<file path="src/rtl/fetch_unit_pipe.sv">
`default_nettype none
// ============================================================================
// Module      : fetch_unit_pipe
// Description : Instruction fetch stage with IF/ID register, redirect, HALT detect
// Revision    : 1.0
// ============================================================================
module fetch_unit_pipe #(
   parameter int                DATA_W    = 32,
   parameter logic [DATA_W-1:0] RESET_PC  = '0,
   parameter logic [DATA_W-1:0] HALT_WORD = '1,
   parameter int                CNT_W     = 16
) (
   input  logic              clk,
   input  logic              rst_n,
   input  logic              stall_f,
   input  logic              stall_d,
   input  logic              flush_d,
   input  logic              pc_src_e,
   input  logic [DATA_W-1:0] branch_target_e,
   input  logic [DATA_W-1:0] imem_rdata,
   output logic [DATA_W-1:0] imem_addr,
   output logic [DATA_W-1:0] instr_d,
   output logic [DATA_W-1:0] pc_d,
   output logic [DATA_W-1:0] pc_plus4_d,
   output logic              valid_d,
   output logic              halted,
   output logic [CNT_W-1:0]  fetch_count
);

   typedef enum logic [1:0] {
      S_BOOT = 2'd0,
      S_RUN  = 2'd1,
      S_HALT = 2'd2
   } state_t;

   localparam logic [DATA_W-1:0] c_four      = DATA_W'(4);
   localparam logic [DATA_W-1:0] c_word_mask = ~DATA_W'(3);
   localparam logic [CNT_W-1:0]  c_cnt_max   = '1;

   state_t              r_state;
   logic [DATA_W-1:0]   r_pc;
   logic [DATA_W-1:0]   r_instr;
   logic [DATA_W-1:0]   r_pc_d;
   logic [DATA_W-1:0]   r_pc_plus4_d;
   logic                r_valid;
   logic                r_halted;
   logic [CNT_W-1:0]    r_count;

   logic [DATA_W-1:0]   w_pc_plus4;
   logic [DATA_W-1:0]   w_target;
   logic                w_is_halt;
   logic                w_in_run;
   logic                w_redirect;
   logic                w_halt_accept;
   logic                w_load;
   logic                w_bubble;

   assign w_pc_plus4    = r_pc + c_four;
   assign w_target      = branch_target_e & c_word_mask;
   assign w_is_halt     = (imem_rdata == HALT_WORD);
   assign w_in_run      = (r_state == S_RUN);
   assign w_redirect    = pc_src_e && (r_state != S_BOOT);
   assign w_halt_accept = w_in_run && w_is_halt && !pc_src_e && !flush_d && !stall_d && !stall_f;
   // A real word enters IF/ID only when nothing kills, holds or bubbles it.
   assign w_load        = !flush_d && !pc_src_e && !stall_d && w_in_run && !w_is_halt;
   assign w_bubble      = flush_d || pc_src_e || (!stall_d && !w_load);

   always_ff @(posedge clk) begin
      if (!rst_n) begin
         r_state      <= S_BOOT;
         r_halted     <= 1'b0;
         r_pc         <= RESET_PC;
         r_instr      <= '0;
         r_pc_d       <= '0;
         r_pc_plus4_d <= '0;
         r_valid      <= 1'b0;
         r_count      <= '0;
      end else begin
         case (r_state)
            S_BOOT: begin
               r_state  <= S_RUN;
               r_halted <= 1'b0;
            end
            S_RUN: begin
               if (w_halt_accept) begin
                  r_state  <= S_HALT;
                  r_halted <= 1'b1;
               end
            end
            S_HALT: begin
               if (pc_src_e) begin
                  r_state  <= S_RUN;
                  r_halted <= 1'b0;
               end
            end
            default: begin
               r_state  <= S_BOOT;
               r_halted <= 1'b0;
            end
         endcase

         if (w_redirect) begin
            r_pc <= w_target;
         end else if (!stall_f && w_in_run && !w_halt_accept) begin
            r_pc <= w_pc_plus4;
         end

         if (w_bubble) begin
            r_instr      <= '0;
            r_pc_d       <= '0;
            r_pc_plus4_d <= '0;
            r_valid      <= 1'b0;
         end else if (w_load) begin
            r_instr      <= imem_rdata;
            r_pc_d       <= r_pc;
            r_pc_plus4_d <= w_pc_plus4;
            r_valid      <= 1'b1;
         end

         if (w_load && (r_count != c_cnt_max)) begin
            r_count <= r_count + 1'b1;
         end
      end
   end

   assign imem_addr   = r_pc;
   assign instr_d     = r_instr;
   assign pc_d        = r_pc_d;
   assign pc_plus4_d  = r_pc_plus4_d;
   assign valid_d     = r_valid;
   assign halted      = r_halted;
   assign fetch_count = r_count;

endmodule
`default_nettype wire

</file>
<file path="config.mk">
export PLATFORM = asap7
export DESIGN_NAME = fetch_unit_pipe
export DESIGN_NICKNAME = d
export VERILOG_FILES = /design/src/rtl/fetch_unit_pipe.sv
export SDC_FILE = /design/constraint.sdc
export NUM_CORES = 1
export LEC_CHECK = 0
export BUFFER_PORTS_ARGS = -buffer_cell BUFx4_ASAP7_75t_R
export CAP_MARGIN = 20
export CORE_MARGIN = 1
export CORE_UTILIZATION = 45
export CORNER = WC
export CTS_CLUSTER_DIAMETER = 8
export DETAILED_ROUTE_END_ITERATION = 8
export PLACE_DENSITY = 0.7
export SETUP_SLACK_MARGIN = 40.0
export SLEW_MARGIN = 20
export SYNTH_ARGS = -nofsm -noshare
export SYNTH_HDL_FRONTEND = slang
export SYNTH_SLANG_ARGS = --single-unit
</file>
<file path="constraint.sdc">
# times in ps, capacitances in fF
create_clock -name clk -period 870 [get_ports clk]
set_clock_uncertainty 5 [all_clocks]
set_input_delay 43.5 -clock clk [delete_from_list [all_inputs] [get_ports clk]]
set_output_delay 43.5 -clock clk [all_outputs]
set_load 3 [all_outputs]
</file>
==> reports/results.tsv, run 1 <==
stage	metric	value	unit
yosys	Yosys cell types	33	
clocking	CTS Buf Count	17	
routing	routed wire length	2600	um
clocking	Clk Tree Root Cell	BUFx4	
yosys	Area contributors post-synth	DFFHQNx1 38%, OA211x2 11%, BUFx2 10%	
routing	vias per cell	7.21	
yosys	Syn Area/Cell	0.118	sq um
layout	n_diodes	0	
worst_setup_path	CP Cell Sequence	INVx1, OR5x1, BUFx2, BUFx2, OR4x1, OAI21x1, OA211x2	
routing	DRC	0	
clocking	CTS tree	built	
die	core area	239	sq um
worst_hold_path	worst hold start	branch_target_e[17]	
clocking	Clock Pin Slew Worst Setup and Hold Paths	24	ps
worst_hold_path	Min-Delay Path Class	in2reg	
routing	Vias	8517	
placed_design	HPWL after DPL	1820	um
worst_setup_path	CP Capture Type	flop	
timing	Slew headroom	22.6	%
timing	# setup viols final	0	
grt	largest net degree at the start of global routing	79	
routing	drt first-iter violations	231	
clocking	worst-case clock buffer depth	2	
grt	wire length of the first global-routing pass	3980	um
timing	crit path time final	600	ps
yosys	cell taking the most area after synthesis	DFFHQNx1	
pwr	VDD IR max	0.998	mV
clocking	postcts setup bufs	0	
layout	fin util	55.0	%
worst_setup_path	crit-path max cell delay	109	ps
worst_setup_path	Critical Path Source Type	flop	
routing	wire length on M3	1170	um
pwr	Int Power	262	uW
worst_setup_path	R2R Path Start	r_state[1]	
pwr	sequential share of power	45.6	%
worst_setup_path	CP Launch Point	r_state[1]	
clocking	# H-tree levels	4	
timing	Final period util	69.0	%
layout	share of layout cells above drive strength 1	48.1	%
placed_design	GPL Wtd Cong	0.563	
timing	FMAX	1670	MHz
yosys	yosys warns	1	
clocking	worst-skew pair later-pin latency	125	ps
yosys	post-synth top area share	37.9	%
yosys	Mapped Cells	921	
layout	Final nets	1128	
worst_setup_path	crit path kind	reg2reg	
pwr	switching share of power	24.0	%
routing	post-route ant nets	0	
die	Initial Util	45.5	%
timing	fin. max-slew vios	0	
die	die area	307	sq um
timing	Fin. Hold Viols	0	
status	status	completed	
layout	Area Overhead vs Synth	20.8	%
pwr	Pwr Density	2650	nW/um^2
routing	WL per Instance	2.20	um
routing	M4 WL	270	um
worst_setup_path	Arr. time, crit path	696	ps
die	row count	57	
pwr	Net Switching	83.2	uW
clocking	clock sinks	141	
yosys	area of the mapped netlist	108	sq um
worst_setup_path	CP Max Fanout	32	
yosys	register area share after synthesis	37.9	%
timing	unrepaired setup endpoints after global routing	no	
worst_setup_path	Required @ worst endpoint	965	ps
run	Max Cap Violations	0	
grt	GRT Total Usage	10.2	%
worst_setup_path	CP max-delay cell	BUFx2	
yosys	Seq cells post-synth	141	
grt	vias in the first global route	7722	
worst_setup_path	most used cell along the critical path	BUFx2	
die	Die H	17.5	um
timing	slew of the pin with the lowest slew margin	248	ps
pwr	static leakage	2.05	uW
layout	filler cell count	1268	
die	Die Wd	17.5	um
placed_design	Buffers on Ports	207	
grt	total gr overflow	0	
routing	M2 WL	1050	um
die	Boundary Pins	216	
routing	DRT Pass-1 Iters	4	
worst_setup_path	register-to-register setup slack	270	ps
timing	Setup TNS	0	ps
pwr	clock power share	42.0	%
pwr	Logic pwr share	12.4	%
[registers in the layout, indices dropped and copies added (netlist names)]
register     count
valid_d          1
r_state          2
pc_plus4_d      30
fetch_count     16
instr_d         32
pc_d            30
imem_addr       30
[per-layer routing]
layer / GRT usage (%) / part of all wire (%)
M5: 2.99 / 4.3
M2: 24.3 / 40
M6: 0 / 0
M4: 3.59 / 10
M7: 0 / 0
M3: 19.0 / 45
[synth_stat cells (all sizes together)]
cell,count
AO22,2
AND3,14
AOI221,2
OA21,38
AO21,33
INV,151
OR3,87
OR2,12
BUF,162
NAND2,24
AOI211,4
OR4,17
XNOR2,15
OR5,4
AND4,13
OA211,106
DFFHQN,141
NOR3,2
TIELO,1
AO32,16
AOI21,8
AND2,33
NOR2,12
AND5,1
OAI21,22
XOR2,1
[layout by cell type, fill, tap and decap left out, types with 13 or more instances in the layout]
cell      instances
OA211x2         106
INVx1           151
OA21x2           38
AND2x2           33
AND3x1           14
DFFHQNx1        141
XNOR2x2          13
AO21x1           33
BUFx2            64
OAI21x1          22
OR3x1            87
BUFx4           208
NAND2x1          24
BUFx10           18
AO32x1           16
[repair_timing]
item                      CTS  global route
resized for setup           0             0
hold buffers               55             3
hold endpoints to repair   53             3
[worst max-delay path, delay by kind of cell, from the launching register on]
kind / cells / cell delay [ps]
DFF: 1 / 97
buffers and inverters: 3 / 228
and+or+nand+nor: 2 / 174
AOI/OAI and AO/OA: 2 / 68
[worst paths after layout]
| check | cells after the start | to |
|---|---|---|
| max | 7 | fetch_count[5] |
| min | 3 | imem_addr[17] |
| max reg2reg | 7 | fetch_count[5] |
| min reg2reg | 1 | pc_plus4_d[21] |
[power by group through the flow]
stage | logic, uW | clock network [uW] | registers, uW
floorplan | 27.0 | 0 | 163
global placement | 39.1 | 0 | 163
finish | 42.8 | 146 | 158
detailed placement | 39.0 | 0 | 163
CTS | 42.6 | 147 | 158
global route | 44.7 | 152 | 158
[stage by stage]
step / power (uW) / cell area (sq um) / hold slack (ps) / instances / setup WS (ps)
final: 347 / 131 / 6.78 / 1182 / 270
after global routing: 355 / 131 / 0.896 / 1182 / 243
after CTS: 348 / 131 / 0.960 / 1179 / 269
after detailed placement: 202 / 122 / 82.0 / 1095 / 245
after global placement: 202 / 122 / 81.7 / 1095 / 243
after floorplan: 190 / 109 / 51.9 / 926 / 315
[cell type report]
cell class	count	area [sq um]	share of cell area, %
well taps	114	3.32	2.54
tie cells	6	0.262	0.200
clock inverters	8	0.671	0.512
inverters	151	6.60	5.04
flip-flops and latches	141	41.1	31.4
clock buffers	21	4.33	3.30
multi-input cells	466	48.5	37.0
repair buffers	275	26.3	20.0
[cells by family (layout without fill, tap and decap cells)]
group,Yosys count,count (layout),synth area share [%]
and+or+nand+nor,219,219,18.5
xor gates and xnor gates,16,16,2.39
AOI/OAI and AO/OA,231,231,23.8
other,1,6,0.0403
DFF,141,141,37.9
buffers and inverters,313,455,17.3
(Power assumes the default switching activity.)
==> run 2: changes to the inputs <==
--- a/config.mk
+++ b/config.mk
@@ -12,7 +12,7 @@
 export CORNER = WC
 export CTS_CLUSTER_DIAMETER = 8
 export DETAILED_ROUTE_END_ITERATION = 8
-export PLACE_DENSITY = 0.7
+export PLACE_DENSITY = 0.73
 export SETUP_SLACK_MARGIN = 40.0
 export SLEW_MARGIN = 20
 export SYNTH_ARGS = -nofsm -noshare
==> constraint.sdc (replaced) <==
# times in ps, capacitances in fF
create_clock -name clk -period 503 [get_ports clk]
set_clock_uncertainty 5 [all_clocks]
set_input_delay 25.15 -clock clk [delete_from_list [all_inputs] [get_ports clk]]
set_output_delay 25.15 -clock clk [all_outputs]
set_load 3 [all_outputs]
==> run 2 against run 1 <==
  * Critical path depth shrank 1
  * Sequential power grew 72%
  * Setup slack lost 260 ps
  * Largest power group unchanged
  * Highest routed layer unchanged
==> reports/results.tsv, run 2 (synthesis gave the netlist of run 1 again) <==
stage	metric	value	unit
pwr	static leakage	2.23	uW
layout	share of layout cells above drive strength 1	53.9	%
worst_setup_path	CP Capture Type	flop	
clocking	Clk Tree Root Cell	BUFx4	
routing	drt first-iter violations	288	
placed_design	GPL Wtd Cong	0.565	
routing	Vias	9077	
timing	Fin. Hold Viols	0	
layout	most common cell after layout, fill and taps aside	BUFx4	
worst_setup_path	crit-path max cell delay	101	ps
layout	commonest non-fill, non-tap cells in the layout	208 x BUFx4, 164 x BUFx2, 148 x INVx1	
clocking	CTS tree	built	
routing	post-route ant nets	0	
routing	vias per cell	6.99	
routing	routed wire length	2770	um
pwr	Pwr Density	4320	nW/um^2
timing	Hold Slack	3.39	ps
timing	crit path time final	494	ps
pwr	VDD IR max	1.80	mV
timing	slew of the pin with the lowest slew margin	142	ps
pwr	Overall Power	607	uW
die	die area	307	sq um
die	Boundary Pins	216	
clocking	CTS Buf Count	17	
worst_setup_path	Arr. time, crit path	585	ps
worst_setup_path	CP max-delay cell	OR5x2	
worst_setup_path	Critical Path Source Type	flop	
layout	n_diodes	0	
die	core area	239	sq um
timing	# setup viols final	0	
status	status	completed	
grt	GRT Total Usage	10.5	%
layout	Final nets	1242	
clocking	worst-skew pair later-pin latency	125	ps
die	Initial Util	45.5	%
grt	wire length of the first global-routing pass	4100	um
worst_setup_path	CP Cell Sequence	OR5x2, OR4x2, OR3x1, OR4x2, XNOR2x1, AOI211x1	
worst_setup_path	most used cell along the critical path	OR4x2	
layout	Area Overhead vs Synth	29.6	%
worst_setup_path	crit path kind	reg2reg	
clocking	# H-tree levels	4	
worst_hold_path	Min-Delay Path Class	in2reg	
run	Max Cap Violations	0	
timing	Slew headroom	55.7	%
clocking	worst-case clock buffer depth	2	
grt	vias in the first global route	8153	
timing	Final period util	98.3	%
grt	total gr overflow	0	
placed_design	Buffers on Ports	207	
clocking	Clock Pin Slew Worst Setup and Hold Paths	25	ps
worst_setup_path	Required @ worst endpoint	594	ps
timing	fin. max-slew vios	0	
routing	DRC	0	
die	Die Wd	17.5	um
layout	max reg flops	32	
placed_design	HPWL after DPL	1930	um
grt	largest net degree at the start of global routing	57	
worst_setup_path	CP Max Fanout	4	
die	Die H	17.5	um
timing	FMAX	2020	MHz
clocking	clock sinks	141	
routing	DRT Pass-1 Iters	4	
routing	WL per Instance	2.14	um
timing	unrepaired setup endpoints after global routing	yes	
die	row count	57	
run 2: worst paths after layout:
path                       startpoint  slack, ps              to  cells past startpoint
setup reg to reg         imem_addr[5]          9  pc_plus4_d[18]                      6
hold / removal    branch_target_e[27]          3   imem_addr[27]                      5
hold reg to reg        pc_plus4_d[21]         81  pc_plus4_d[21]                      1
setup / recovery         imem_addr[5]          9  pc_plus4_d[18]                      6
run 2: where the power goes:
| group | switching (uW) | total, uW | internal [uW] |
|---|---|---|---|
| sequential | 3.40 | 272 | 268 |
| combinational | 38.4 | 85.5 | 45.3 |
| clock | 105 | 250 | 145 |
run 2: metal layers:
layer	track usage, %	vias up	wire length (um)
M2	24.6	4802	1050
M3	20.2	628	1290
M4	3.43	136	301
M1	-	3511	-
M6	0	0	0
M7	0	-	0
M5	3.17	0	125
run 2: what timing repair did:
action                                  CTS  global route
setup buffers                             9             3
hold endpoints to repair                 74            30
hold buffers                             80            30
pin swaps                                20            15
cloned                                    1             2
resized for setup                        10            13
endpoints found under the setup margin   50            66
run 2: cell type report:
cell class,count,area [sq um]
Fill cell,1225,98.0
Multi-Input combinational cell,467,49.0
Sequential cell,141,41.1
Timing Repair Buffer,388,35.2
Inverter,151,6.65
Clock buffer,23,4.34
Tap cell,114,3.32
Clock inverter,8,0.671
Tie cell,6,0.262
run 2: through the flow:
stage	cells	TNS [ps]	cell area, sq um	utilization, %	setup slack (ps)
6_report	1298	0	141	58.9	8.69
5_1_grt	1298	-3.91	141	58.9	-2.50
4_1_cts	1263	0	138	57.7	14.0
3_5_place_dp	1142	-14.6	126	52.7	-9.64
3_3_place_gp	1142	-3.74	126	52.7	-3.74
2_1_floorplan	926	-278	109	-	-45.8
run 2: critical path: cells and delay by family (launching register included):
| kind | cells | cell delay, ps |
|---|---|---|
| AO/OA/AOI/OAI | 1 | 24 |
| flip-flops | 1 | 82 |
| AND/OR/NAND/NOR | 4 | 315 |
| XOR/XNOR | 1 | 40 |
==> run 3: changes to the inputs <==
--- a/config.mk
+++ b/config.mk
@@ -12,8 +12,8 @@
 export CORNER = WC
 export CTS_CLUSTER_DIAMETER = 8
 export DETAILED_ROUTE_END_ITERATION = 8
-export PLACE_DENSITY = 0.73
-export SETUP_SLACK_MARGIN = 40.0
+export PLACE_DENSITY = 0.78
+export SKIP_LAST_GASP = 1
 export SLEW_MARGIN = 20
 export SYNTH_ARGS = -nofsm -noshare
 export SYNTH_HDL_FRONTEND = slang
==> run 3 against run 2 <==
  * Final area hardly changed
  * Critical endpoint is now imem_addr[31]
  * Total power is 6.6% higher
  * Combinational power is 0.5% lower
  * Largest power group is now the clock network
  * Setup slack worse by 4.0 ps
  * Critical path type unchanged
  * Count of clock-buffer cells in the layout is 4 higher
  * Critical path depth is 1 higher
  * Sequential power hardly changed
  * First-iteration DRC count is 24% lower
==> reports/results.tsv, run 3 (synthesis gave the netlist of run 1 again) <==
stage	metric	value	unit
layout	share of layout cells above drive strength 1	53.1	%
timing	# setup viols final	0	
placed_design	placed cells	1136	
pwr	static leakage	2.22	uW
worst_setup_path	register-to-register setup slack	5	ps
routing	M4 WL	325	um
layout	max reg flops	32	
timing	crit path time final	498	ps
timing	unrepaired setup endpoints after global routing	yes	
die	Die H	17.5	um
pwr	Pwr Density	4600	nW/um^2
worst_hold_path	worst hold start	pc_src_e	
pwr	Net Switching	148	uW
worst_setup_path	Arr. time, crit path	606	ps
timing	Fin. Hold Viols	0	
worst_setup_path	R2R Path Start	imem_addr[2]	
clocking	Clock Pin Slew Worst Setup and Hold Paths	23	ps
routing	DRT Pass-1 Iters	4	
clocking	Clk Tree Root Cell	BUFx4	
grt	GRT Total Usage	10.3	%
worst_setup_path	Reg2Reg Depth	7	
placed_design	GPL Wtd Cong	0.564	
grt	vias in the first global route	8179	
routing	vias per cell	7.13	
clocking	worst-case clock buffer depth	2	
pwr	clock power share	44.8	%
worst_hold_path	hold depth	4	
timing	FMAX	2010	MHz
layout	most common cell after layout, fill and taps aside	BUFx4	
timing	slew of the pin with the lowest slew margin	219	ps
worst_setup_path	Critical Path Source Type	flop	
routing	drt first-iter violations	219	
layout	Post-Layout Cell Count	1292	
clocking	CTS tree	built	
clocking	CTS Buf Count	17	
layout	Area Overhead vs Synth	29.5	%
placed_design	Buffers on Ports	207	
status	status	completed	
routing	post-route ant nets	0	
clocking	worst-skew pair later-pin latency	123	ps
worst_setup_path	CP Capture Type	flop	
routing	routed wire length	2740	um
clocking	# H-tree levels	4	
die	Initial Util	45.5	%
routing	DRC	0	
worst_setup_path	Required @ worst endpoint	611	ps
pwr	Overall Power	647	uW
grt	wire length of the first global-routing pass	4070	um
die	Die Wd	17.5	um
worst_hold_path	Min-Delay Path Class	in2reg	
grt	largest net degree at the start of global routing	64	
timing	Slew headroom	31.4	%
layout	Final nets	1235	
pwr	switching share of power	22.8	%
layout	n_diodes	0	
layout	commonest non-fill, non-tap cells in the layout	208 x BUFx4, 162 x BUFx2, 151 x INVx1	
routing	M2 WL	1020	um
run	Max Cap Violations	0	
die	die area	307	sq um
pwr	VDD IR max	2.31	mV
pwr	Logic pwr share	13.2	%
worst_setup_path	CP Max Fanout	6	
die	row count	57	
routing	wire length on M3	1270	um
die	core area	239	sq um
timing	Final period util	99.1	%
routing	Vias	9212	
die	Boundary Pins	216	
pwr	Int Power	497	uW
timing	fin. max-slew vios	0	
worst_setup_path	crit path kind	reg2reg	
worst_hold_path	Worst Hold End	r_state[0]	
worst_setup_path	R2R Path End	imem_addr[31]	
placed_design	HPWL after DPL	1890	um
grt	total gr overflow	0	
pwr	sequential share of power	42.0	%
clocking	clock sinks	141	
routing	WL per Instance	2.12	um
[run 3: worst max-delay path by stage]
stage / from / to / cells after the start
after floorplan: imem_addr[3] / imem_addr[16] / 8
after global placement: imem_addr[6] / imem_addr[31] / 7
after detailed placement: imem_addr[6] / imem_addr[31] / 7
after CTS: imem_addr[6] / imem_addr[24] / 7
after global routing: imem_addr[2] / imem_addr[24] / 7
final: imem_addr[2] / imem_addr[31] / 7
[run 3: cell type report]
class / instances / area [sq um]
multi-input cells: 466 / 48.7
tie cells: 6 / 0.262
fillers: 1128 / 98.0
clock inverters: 5 / 0.394
repair buffers: 382 / 34.5
flip-flops and latches: 141 / 41.1
clock buffers: 27 / 5.58
well taps: 114 / 3.32
inverters: 151 / 6.60
[run 3: critical path, stage by stage, from the launching register on]
cell and delay [ps]:
DFFHQNx1 81, OR5x2 96, OR4x2 87, BUFx6f 42, OR3x1 51, XNOR2x2 51, NAND2x1 15, OA211x2 58
[run 3: through the flow]
| step | hold WS [ps] | TNS [ps] | util, % | cell area [sq um] | setup WS, ps |
|---|---|---|---|---|---|
| after floorplan | 33.5 | -260 | - | 109 | -45.9 |
| after global placement | 78.1 | 0 | 52.6 | 125 | 14.2 |
| after detailed placement | 78.3 | 0 | 52.6 | 125 | 4.77 |
| after CTS | 0.154 | 0 | 57.8 | 138 | 1.72 |
| after global routing | -0.0858 | -4.58 | 58.9 | 141 | -2.60 |
| final | 6.53 | 0 | 58.9 | 141 | 4.71 |
[run 3: timing repair]
action	4_1_cts	5_1_grt
gates resized for setup	0	5
setup buffers	0	3
hold buffers	88	33
endpoints found under the setup margin	0	6
endpoints found under the hold margin	70	33
[run 3: power groups by stage]
stage / Sequential [uW] / Combinational [uW] / Clock, uW
after floorplan: 281 / 46.0 / 0
after global placement: 281 / 71.3 / 0
after detailed placement: 281 / 71.5 / 0
after CTS: 272 / 81.0 / 291
after global routing: 272 / 88.3 / 300
final: 272 / 85.1 / 290
[run 3: routing by layer]
layer / share of wire, % / vias up / track usage (%)
M2: 37 / 4814 / 24.3
M1: - / 3494 / -
M7: 0 / - / 0
M3: 46 / 753 / 19.8
M5: 4.3 / 0 / 3.08
M6: 0 / 0 / 0
M4: 12 / 151 / 3.50
